$ cat config.mk
export PLATFORM = asap7
export DESIGN_NAME = alu_dispatch_sequencer_flat
export DESIGN_NICKNAME = d
export VERILOG_FILES = /design/src/rtl/alu_dispatch_sequencer_if.sv /design/src/rtl/alu_dispatch_sequencer.sv /design/src/flat_wrapper.sv
export SDC_FILE = /design/constraint.sdc
export NUM_CORES = 1
export LEC_CHECK = 0
export BUFFER_PORTS_ARGS = -buffer_cell BUFx2_ASAP7_75t_R
export CAP_MARGIN = 15
export CORE_ASPECT_RATIO = 0.9
export CORE_MARGIN = 0.5
export CORE_UTILIZATION = 54
export CORNER = TC
export DETAILED_ROUTE_END_ITERATION = 8
export PLACE_DENSITY = 0.95
export REMOVE_ABC_BUFFERS = 1
export SLEW_MARGIN = 20
export SYNTH_ARGS = -nofsm -noshare
export SYNTH_HDL_FRONTEND = slang
export SYNTH_SLANG_ARGS = --single-unit
$ cat constraint.sdc
# times in ps, capacitances in fF
create_clock -name clk -period 635 [get_ports clk]
set_input_delay 31.75 -clock clk [delete_from_list [all_inputs] [get_ports clk]]
set_output_delay 31.75 -clock clk [all_outputs]
set_load 1 [all_outputs]
$ cat src/rtl/alu_dispatch_sequencer_if.sv
// Decode-to-ALU dispatch bus: instruction handshake, unit issue/done and register-file write.
// master = decode/ALU/regfile side, slave = sequencer.
interface alu_dispatch_sequencer_if;
   logic          instr_valid;
   logic          instr_ready;
   logic [6:0]    opcode;
   logic [4:0]    rd_addr_in;
   logic [31:0]   pc_in;
   logic [31:0]   imm_in;
   logic [31:0]   rs1_value_in;
   logic [3:0]    unit_enable;
   logic [31:0]   unit_pc;
   logic [31:0]   unit_imm;
   logic [31:0]   unit_rs1;
   logic [3:0]    unit_done;
   logic [127:0]  unit_result;
   logic          rd_we;
   logic [4:0]    rd_addr;
   logic [31:0]   rd_data;
   logic          illegal;
   logic          timeout;
   logic          busy;

   modport slave (
      input  instr_valid, opcode, rd_addr_in, pc_in, imm_in, rs1_value_in,
             unit_done, unit_result,
      output instr_ready, unit_enable, unit_pc, unit_imm, unit_rs1,
             rd_we, rd_addr, rd_data, illegal, timeout, busy
   );

   modport master (
      output instr_valid, opcode, rd_addr_in, pc_in, imm_in, rs1_value_in,
             unit_done, unit_result,
      input  instr_ready, unit_enable, unit_pc, unit_imm, unit_rs1,
             rd_we, rd_addr, rd_data, illegal, timeout, busy
   );
endinterface

$ cat src/rtl/alu_dispatch_sequencer.sv
// Dispatches one decoded RV32I upper-imm/integer instruction to its ALU unit and writes back the result.
// Min 4 cycles per instruction; instr_ready only in IDLE, so upstream holds instr_valid while busy.
module alu_dispatch_sequencer #(
   parameter int TIMEOUT = 15
) (
   input  logic                       clk,
   input  logic                       reset_n,
   alu_dispatch_sequencer_if.slave    bus
);

   typedef enum logic [2:0] {
      S_IDLE,
      S_ISSUE,
      S_WAIT,
      S_WB,
      S_ERR
   } state_t;

   localparam logic [7:0] CNT_LAST = 8'(TIMEOUT - 1);

   state_t        state_q;
   logic [1:0]    sel_q;
   logic [4:0]    rd_addr_q;
   logic [31:0]   pc_q;
   logic [31:0]   imm_q;
   logic [31:0]   rs1_q;
   logic [31:0]   rd_data_q;
   logic [3:0]    unit_enable_q;
   logic          rd_we_q;
   logic          illegal_q;
   logic          timeout_q;
   logic [7:0]    cnt_q;

   logic          dec_vld;
   logic [1:0]    dec_sel;

   always_comb begin
      dec_vld = 1'b1;
      dec_sel = 2'd0;
      case (bus.opcode)
         7'h37:   dec_sel = 2'd0;
         7'h17:   dec_sel = 2'd1;
         7'h13:   dec_sel = 2'd2;
         7'h33:   dec_sel = 2'd3;
         default: dec_vld = 1'b0;
      endcase
   end

   always_ff @(posedge clk or negedge reset_n) begin
      if (!reset_n) begin
         state_q       <= S_IDLE;
         sel_q         <= 2'd0;
         rd_addr_q     <= 5'd0;
         pc_q          <= 32'd0;
         imm_q         <= 32'd0;
         rs1_q         <= 32'd0;
         rd_data_q     <= 32'd0;
         unit_enable_q <= 4'd0;
         rd_we_q       <= 1'b0;
         illegal_q     <= 1'b0;
         timeout_q     <= 1'b0;
         cnt_q         <= 8'd0;
      end else begin
         case (state_q)
            S_IDLE: begin
               if (bus.instr_valid) begin
                  sel_q     <= dec_sel;
                  rd_addr_q <= bus.rd_addr_in;
                  pc_q      <= bus.pc_in;
                  imm_q     <= bus.imm_in;
                  rs1_q     <= bus.rs1_value_in;
                  if (dec_vld) begin
                     unit_enable_q <= 4'b0001 << dec_sel;
                     state_q       <= S_ISSUE;
                  end else begin
                     illegal_q <= 1'b1;
                     state_q   <= S_ERR;
                  end
               end
            end
            S_ISSUE: begin
               unit_enable_q <= 4'd0;
               cnt_q         <= 8'd0;
               state_q       <= S_WAIT;
            end
            S_WAIT: begin
               // A done in the final WAIT cycle still takes priority over the abort.
               if (bus.unit_done[sel_q]) begin
                  rd_data_q <= bus.unit_result[{sel_q, 5'd0} +: 32];
                  rd_we_q   <= (rd_addr_q != 5'd0);
                  state_q   <= S_WB;
               end else if (cnt_q == CNT_LAST) begin
                  timeout_q <= 1'b1;
                  state_q   <= S_ERR;
               end else begin
                  cnt_q <= cnt_q + 8'd1;
               end
            end
            S_WB: begin
               rd_we_q <= 1'b0;
               state_q <= S_IDLE;
            end
            S_ERR: begin
               illegal_q <= 1'b0;
               timeout_q <= 1'b0;
               state_q   <= S_IDLE;
            end
            default: state_q <= S_IDLE;
         endcase
      end
   end

   assign bus.instr_ready = (state_q == S_IDLE);
   assign bus.busy        = (state_q != S_IDLE);
   assign bus.unit_enable = unit_enable_q;
   assign bus.unit_pc     = pc_q;
   assign bus.unit_imm    = imm_q;
   assign bus.unit_rs1    = rs1_q;
   assign bus.rd_we       = rd_we_q;
   assign bus.rd_addr     = rd_addr_q;
   assign bus.rd_data     = rd_data_q;
   assign bus.illegal     = illegal_q;
   assign bus.timeout     = timeout_q;

endmodule
$ cat src/flat_wrapper.sv
// flat-port wrapper written by rule: the top's interface ports become plain ports
module alu_dispatch_sequencer_flat 
#(
   parameter int TIMEOUT = 15
)
  (clk, reset_n, bus_instr_valid, bus_opcode, bus_rd_addr_in, bus_pc_in, bus_imm_in, bus_rs1_value_in, bus_unit_done, bus_unit_result, bus_instr_ready, bus_unit_enable, bus_unit_pc, bus_unit_imm, bus_unit_rs1, bus_rd_we, bus_rd_addr, bus_rd_data, bus_illegal, bus_timeout, bus_busy);
  alu_dispatch_sequencer_if bus_i ();
  input  logic clk;
  input  logic reset_n;
  input wire logic [$bits(bus_i.instr_valid)-1:0] bus_instr_valid;
  input wire logic [$bits(bus_i.opcode)-1:0] bus_opcode;
  input wire logic [$bits(bus_i.rd_addr_in)-1:0] bus_rd_addr_in;
  input wire logic [$bits(bus_i.pc_in)-1:0] bus_pc_in;
  input wire logic [$bits(bus_i.imm_in)-1:0] bus_imm_in;
  input wire logic [$bits(bus_i.rs1_value_in)-1:0] bus_rs1_value_in;
  input wire logic [$bits(bus_i.unit_done)-1:0] bus_unit_done;
  input wire logic [$bits(bus_i.unit_result)-1:0] bus_unit_result;
  output wire logic [$bits(bus_i.instr_ready)-1:0] bus_instr_ready;
  output wire logic [$bits(bus_i.unit_enable)-1:0] bus_unit_enable;
  output wire logic [$bits(bus_i.unit_pc)-1:0] bus_unit_pc;
  output wire logic [$bits(bus_i.unit_imm)-1:0] bus_unit_imm;
  output wire logic [$bits(bus_i.unit_rs1)-1:0] bus_unit_rs1;
  output wire logic [$bits(bus_i.rd_we)-1:0] bus_rd_we;
  output wire logic [$bits(bus_i.rd_addr)-1:0] bus_rd_addr;
  output wire logic [$bits(bus_i.rd_data)-1:0] bus_rd_data;
  output wire logic [$bits(bus_i.illegal)-1:0] bus_illegal;
  output wire logic [$bits(bus_i.timeout)-1:0] bus_timeout;
  output wire logic [$bits(bus_i.busy)-1:0] bus_busy;
  assign bus_i.instr_valid = bus_instr_valid;
  assign bus_i.opcode = bus_opcode;
  assign bus_i.rd_addr_in = bus_rd_addr_in;
  assign bus_i.pc_in = bus_pc_in;
  assign bus_i.imm_in = bus_imm_in;
  assign bus_i.rs1_value_in = bus_rs1_value_in;
  assign bus_i.unit_done = bus_unit_done;
  assign bus_i.unit_result = bus_unit_result;
  assign bus_instr_ready = bus_i.instr_ready;
  assign bus_unit_enable = bus_i.unit_enable;
  assign bus_unit_pc = bus_i.unit_pc;
  assign bus_unit_imm = bus_i.unit_imm;
  assign bus_unit_rs1 = bus_i.unit_rs1;
  assign bus_rd_we = bus_i.rd_we;
  assign bus_rd_addr = bus_i.rd_addr;
  assign bus_rd_data = bus_i.rd_data;
  assign bus_illegal = bus_i.illegal;
  assign bus_timeout = bus_i.timeout;
  assign bus_busy = bus_i.busy;
  alu_dispatch_sequencer #(.TIMEOUT(TIMEOUT)) u_core (.clk(clk), .reset_n(reset_n), .bus(bus_i));
endmodule
==> impl_metrics.toml, run 1 <==
[sta]
hold_violations = 0
period_share_pct = 71.22
layout_min_cycle_time_ps = 452.3
rsz0062_at_grt = "false"
max_slew.worst_pin.slew_ps = 236.7
relSlewSlack_pct = 26.02
fmax_mhz = 2211
slew_viol_final = 0
setup_violations = 0
hold_slack_ps = 0.8269
post-route-worst-setup-slack_ps = 182.7
fin_skew_ps = 5.699

[worst_hold_path]
hold_path.class = "input port to register"
worstHoldStart = "bus_unit_result[55]"

[setup_path]
cp-startpoint = "u_core.sel_q[0]$_DFFE_PN0P_"
start_kind = "register"
reg2reg_slack_ps = 183
crit_fanout = 33
arrival_ps = 512
max_stage_delay_ps = 107
required_ps = 695
worstReg2RegStart = "u_core.sel_q[0]$_DFFE_PN0P_"
cp_cell_sequence = "INVx1, OA211x2, OR3x1, OR3x1, BUFx2, OAI21x1"
cpMostUsedCell = "OR3x1"
crit_path_end_kind = "register"
crit_type = "register to register"
critPathSlowestCell = "OR3x1"

[cells_and_area]
drive_gt1_share_pct = 47.63
stdcell_count = 1857
area_delta_synth_final_pct = 53.30
nets = 1983
layout_common_cells = "BUFx2 (709), INVx1 (222), DFFASRHQNx1 (153), TIEHIx1 (153), AO21x1 (112)"
mostFrequentLayoutCell = "BUFx2"
diodes = 0
final_util_pct = 83.41

[synth]
async_flop_share_pct = 100.0
synth_cell_type_count = 28
synth_simple_gate_area_share_pct = 18.33
yosysSeqAreaShare_pct = 48.65
syn_inst = 907
synth_comb_area_leader = "compound AO/OA/AOI/OAI gates"
synth_fa_ha_area_share_pct = 0
synth.ff_latch_count = 153
synth-compound-area-share_pct = 20.06
ys.flop_type = "DFFASRHQNx1"
syn_avg_cell_area_um2 = 0.1314
synthXorXnorAreaFrac_pct = 0.1345
syn-cell-area_um2 = 119.2
yosysWarnings = 1

[power]
p_leak_nw = 131.7
powerDensity_nw_per_um2 = 8559
irDropWorstVdd_mv = 4.306
p_total_mw = 1.564

[floorplan]
core_area_um2 = 219.1
initial_core_util_pct = 54.41
die_height_um = 15.10
fp.dieW_um = 16.66
ios = 385
die_area_um2 = 251.5
std_cell_rows = 52

[place]
hpwl_mm = 2.124
gp_congestion = 0.5867
dp_cells = 1499
io_buffer_count = 384
pre_cts_slack_ps = 211.3

[routing]
wl_per_cell_um = 2.136
drtIter0Drc = 258
vias_per_cell = 6.730
vias = 12497
drc = 0
postRouteWirelength_mm = 3.966
ant_nets = 0
firstDrtPassIters = 4

[clock_network]
clockBufferDepth = 2
cts_buffers = 17
postCtsSetupBuffers = 0
clkSinkCount = 153
clk_pin_slew_worst_paths_ps = 18
htreeDepth = 4
root_buffer = "BUFx4"
clock_latency_ps = 85
cts_tree = "built"

[global_routing]
grt_use_total_pct = 18.64
grt_overflow = 0
grt_pass1_vias = 11417
grt_pass1_wl_mm = 5.931
grt_start_max_net_pins = 129

[status]
status = "completed"

[job]
cap_violations = 0
cells in the mapped netlist (5+ instances only):
library cell,count,share of area [%]
AND3x1,11,0.81
AO21x1,112,8.2
BUFx12f,6,1.3
BUFx2,30,1.8
BUFx3,16,1.2
DFFASRHQNx1,153,49
INVx1,222,8.1
NAND2x1,71,5.2
NOR2x1,104,7.6
OA211x2,69,6.8
OAI21x1,34,3.3
OAI22x1,5,0.61
OR2x2,5,0.37
OR3x1,41,3.0
flip-flops by register name, summed over array words and instances (netlist names), 3 cells and up:
signal	flops
u_core.bus.rd_addr	5
u_core.state_q	3
u_core.bus.unit_enable	4
u_core.bus.rd_data	32
u_core.bus.unit_rs1	32
u_core.bus.unit_imm	32
u_core.cnt_q	8
u_core.bus.unit_pc	32
logic make-up after synthesis:
| family | count (synthesis) |
|---|---|
| other | 1 |
| DFF | 153 |
| and+or+nand+nor | 245 |
| xor gates and xnor gates | 1 |
| AOI/OAI and AO/OA | 230 |
| buffers and inverters | 277 |
layout make-up:
type	instances	area, um^2
clock inverter	14	2.960
tie	153	6.692
multi-input combinational	476	45.93
inverter	223	9.798
clock buffer	18	3.441
tap	104	3.033
sequential	153	58.00
fill	709	36.35
timing repair buffer	716	52.91
routing by layer:
metal / up-vias / GRT usage [%] / wire length, um
M7: - / 0 / 0
M5: 0 / 3.737 / 121
M6: 0 / 0 / 0
M3: 1607 / 38.90 / 1988
M2: 6351 / 38.47 / 1050
M4: 197 / 10.23 / 806
M1: 4342 / - / -
path summary, 6_finish.rpt:
check	endpoint	depth (start not counted)
setup / recovery	u_core.bus.rd_data[31]$_DFFE_PN0P_	6
hold / removal	u_core.bus.rd_data[23]$_DFFE_PN0P_	5
setup reg to reg	u_core.bus.rd_data[31]$_DFFE_PN0P_	6
hold reg to reg	u_core.bus.rd_data[14]$_DFFE_PN0P_	1
max in group asynchronous	u_core.bus.unit_imm[30]$_DFFE_PN0P_	4
min in group asynchronous	u_core.bus.unit_pc[5]$_DFFE_PN0P_	3
power by group:
| group | total [mW] | internal, mW | switching [mW] |
|---|---|---|---|
| clock | 0.261 | 0.127 | 0.134 |
| combinational | 0.708 | 0.363 | 0.345 |
| sequential | 0.596 | 0.474 | 0.122 |
| total | 1.56 | 0.963 | 0.601 |
metrics by stage:
stage | setup TNS (ps) | instance area, um^2
floorplan | -4431 | 120.4
global placement | 0 | 152.2
detailed placement | 0 | 152.2
CTS | 0 | 181.1
global route | 0 | 182.8
finish | 0 | 182.8
what timing repair did:
| action | CTS | global route |
|---|---|---|
| hold buffers | 308 | 17 |
| resized for setup | 0 | 0 |
| hold endpoints to repair | 210 | 14 |
worst max-delay path, delay by kind of cell, from the launching register on:
family                 cells  cell delay (ps)
and+or+nand+nor            2              164
AOI/OAI and AO/OA          2               98
buffers and inverters      2               90
DFF                        1               60
Power figures use the tool's default switching activity.
==> run 2: changes to the inputs <==
--- a/config.mk
+++ b/config.mk
@@ -5,14 +5,15 @@
 export SDC_FILE = /design/constraint.sdc
 export NUM_CORES = 1
 export LEC_CHECK = 0
+export ABC_AREA = 1
 export BUFFER_PORTS_ARGS = -buffer_cell BUFx2_ASAP7_75t_R
 export CAP_MARGIN = 15
 export CORE_ASPECT_RATIO = 0.9
 export CORE_MARGIN = 0.5
-export CORE_UTILIZATION = 54
+export CORE_UTILIZATION = 51
 export CORNER = TC
 export DETAILED_ROUTE_END_ITERATION = 8
-export PLACE_DENSITY = 0.95
+export PLACE_DENSITY = 0.94
 export REMOVE_ABC_BUFFERS = 1
 export SLEW_MARGIN = 20
 export SYNTH_ARGS = -nofsm -noshare
==> constraint.sdc (replaced) <==
# times in ps, capacitances in fF
create_clock -name clk -period 430 [get_ports clk]
set_input_delay 21.5 -clock clk [delete_from_list [all_inputs] [get_ports clk]]
set_output_delay 21.5 -clock clk [all_outputs]
set_load 1 [all_outputs]
==> run 2 against run 1 <==
Via count up 9.6%. Clock power grew 58%. Final area grew 7.3%. Combinational power up 45%. Non-clock buffer count up 103. Flip-flop and latch count unchanged. Area after synthesis increased by 3.9%. Critical endpoint is now bus_instr_ready.
==> impl_metrics.toml, run 2 <==
[global_routing]
grt_pass1_vias = 12279
grt_overflow = 0
grt_use_total_pct = 18.48
grt_pass1_wl_mm = 6.384
grt_start_max_net_pins = 104

[place]
gp_congestion = 0.5880
io_buffer_count = 384
hpwl_mm = 2.320

[sta]
period_share_pct = 87.05
finalSetupTns_ps = 0
slew_viol_final = 0
layout_min_cycle_time_ps = 374.3
hold_violations = 0
fin_skew_ps = 5.134
hold_slack_ps = 2.650
rsz0062_at_grt = "false"
relSlewSlack_pct = 21.29
max_slew.worst_pin.slew_ps = 251.9
setup_violations = 0
fmax_mhz = 2672

[routing]
drc = 0
wl_m3_mm = 2.289
ant_nets = 0
vias_per_cell = 6.939
wl_per_cell_um = 2.317
postRouteWirelength_mm = 4.573
drtIter0Drc = 271
m2Wirelength_mm = 1.129
vias = 13698
firstDrtPassIters = 4
wl_m4_um = 858

[floorplan]
std_cell_rows = 54
fp.dieW_um = 17.43
die_area_um2 = 275.2
initial_core_util_pct = 51.94
ios = 385
die_height_um = 15.79
core_area_um2 = 238.6

[clock_network]
root_buffer = "BUFx4"
clockBufferDepth = 2
cts_tree = "built"
clk_pin_slew_worst_paths_ps = 20
htreeDepth = 4
cts_buffers = 17
clkSinkCount = 153
clock_latency_ps = 85

[worst_hold_path]
hold_path.class = "input port to register"

[setup_path]
required_ps = 409
crit_type = "register to primary output"
start_kind = "register"
arrival_ps = 353
crit_fanout = 103
crit_path_end_kind = "primary output"

[synth]
yosysWarnings = 1
yosys-top-cells-count = "INVx1 (162), DFFASRHQNx1 (153), AND3x1 (109)"
yosysMostFrequentCell = "INVx1"
async_flop_share_pct = 100.0
syn_avg_cell_area_um2 = 0.1338
synth_cell_type_count = 28
synthDominantCellAreaShare_pct = 46.81
syn-cell-area_um2 = 123.9
synth.ff_latch_count = 153
syn_inst = 926
synth_area_leaders = "DFFASRHQNx1 (47%), OAI21x1 (10%), AND3x1 (7.7%), AO21x1 (7.5%), NOR2x1 (5.9%)"
yosysSeqAreaShare_pct = 46.81
synth_area_leader_cell = "DFFASRHQNx1"
ys.flop_type = "DFFASRHQNx1"

[job]
cap_violations = 0

[cells_and_area]
nets = 2096
nFillCells = 738
final_util_pct = 82.24
seq_area_um2 = 58.00
drive_gt1_share_pct = 46.57
layout_common_cells = "BUFx2 (802), INVx1 (162), DFFASRHQNx1 (153), TIEHIx1 (153), AND3x1 (109)"
multi_input_area_um2 = 53.29
diodes = 0
mostFrequentLayoutCell = "BUFx2"
area_delta_synth_final_pct = 58.32

[power]
irDropWorstVdd_mv = 6.612
p_leak_nw = 148.8
powerDensity_nw_per_um2 = 11410

[status]
status = "completed"
[run 2: what timing repair did]
action | in CTS | in global routing
hold endpoints to repair | 214 | 35
hold buffers | 314 | 106
setup buffers | 0 | 0
[run 2: cells by family (layout without fill, tap and decap cells)]
kind of cell,after synthesis,count (layout),synth area share [%]
flip-flops,153,153,46.81
AND/OR/NAND/NOR,286,286,20.56
other,1,153,0.03530
buffers and inverters,230,1018,10.15
XOR/XNOR,1,1,0.1294
AO/OA/AOI/OAI,255,255,22.32
[run 2: per-stage QoR]
step | setup slack, ps | power [mW] | cell area [um^2] | instances
after floorplan | -496.3 | 1.309 | 125.4 | 1015
after global placement | 122.3 | 1.632 | 158.4 | 1522
after detailed placement | 113.9 | 1.650 | 158.4 | 1522
after CTS | 72.42 | 2.129 | 188.5 | 1868
after global routing | 64.09 | 2.281 | 196.2 | 1974
final | 55.69 | 2.239 | 196.2 | 1974
[run 2: critical path, stage by stage, from the launching register on]
cell and delay [ps]:
DFFASRHQNx1 81, INVx1 20, NOR2x1 21, BUFx6f 39
BUFx2 54
[run 2: layout make-up]
| cell class | count | area share (%) |
|---|---|---|
| Tie cell | 153 | 3.411 |
| Multi-Input combinational cell | 542 | 27.16 |
| Inverter | 167 | 3.805 |
| Tap cell | 108 | 1.605 |
| Clock buffer | 17 | 1.717 |
| Timing Repair Buffer | 819 | 30.85 |
| Sequential cell | 153 | 29.56 |
| Clock inverter | 15 | 1.888 |
[run 2: worst paths after layout]
check / start / endpoint / slack, ps / depth (start not counted)
min: bus_imm_in[16] / u_core.bus.unit_imm[16]$_DFFE_PN0P_ / 3 / 5
min in group asynchronous: reset_n / u_core.bus.unit_pc[15]$_DFFE_PN0P_ / 7 / 5
min reg2reg: u_core.bus.rd_data[5]$_DFFE_PN0P_ / u_core.bus.rd_data[5]$_DFFE_PN0P_ / 56 / 1
max in group asynchronous: reset_n / u_core.cnt_q[6]$_DFFE_PN0P_ / 344 / 5
max reg2reg: u_core.sel_q[0]$_DFFE_PN0P_ / u_core.bus.rd_data[26]$_DFFE_PN0P_ / 81 / 8
max: u_core.state_q[2]$_DFFE_PN0P_ / bus_instr_ready / 56 / 4
[run 2: power breakdown]
part / total, mW / switching (mW) / internal, mW
Sequential: 0.797 / 0.114 / 0.683
Clock: 0.413 / 0.221 / 0.192
Combinational: 1.03 / 0.542 / 0.487
[run 2: routing by layer]
| layer | share of wire [%] | GRT usage [%] | up-vias |
|---|---|---|---|
| M6 | 0 | 0 | 4 |
| M7 | 0 | 0 | - |
| M5 | 6.5 | 7.256 | 4 |
| M4 | 19 | 8.306 | 341 |
| M2 | 25 | 38.10 | 6823 |
| M1 | - | - | 4669 |
| M3 | 50 | 37.41 | 1857 |
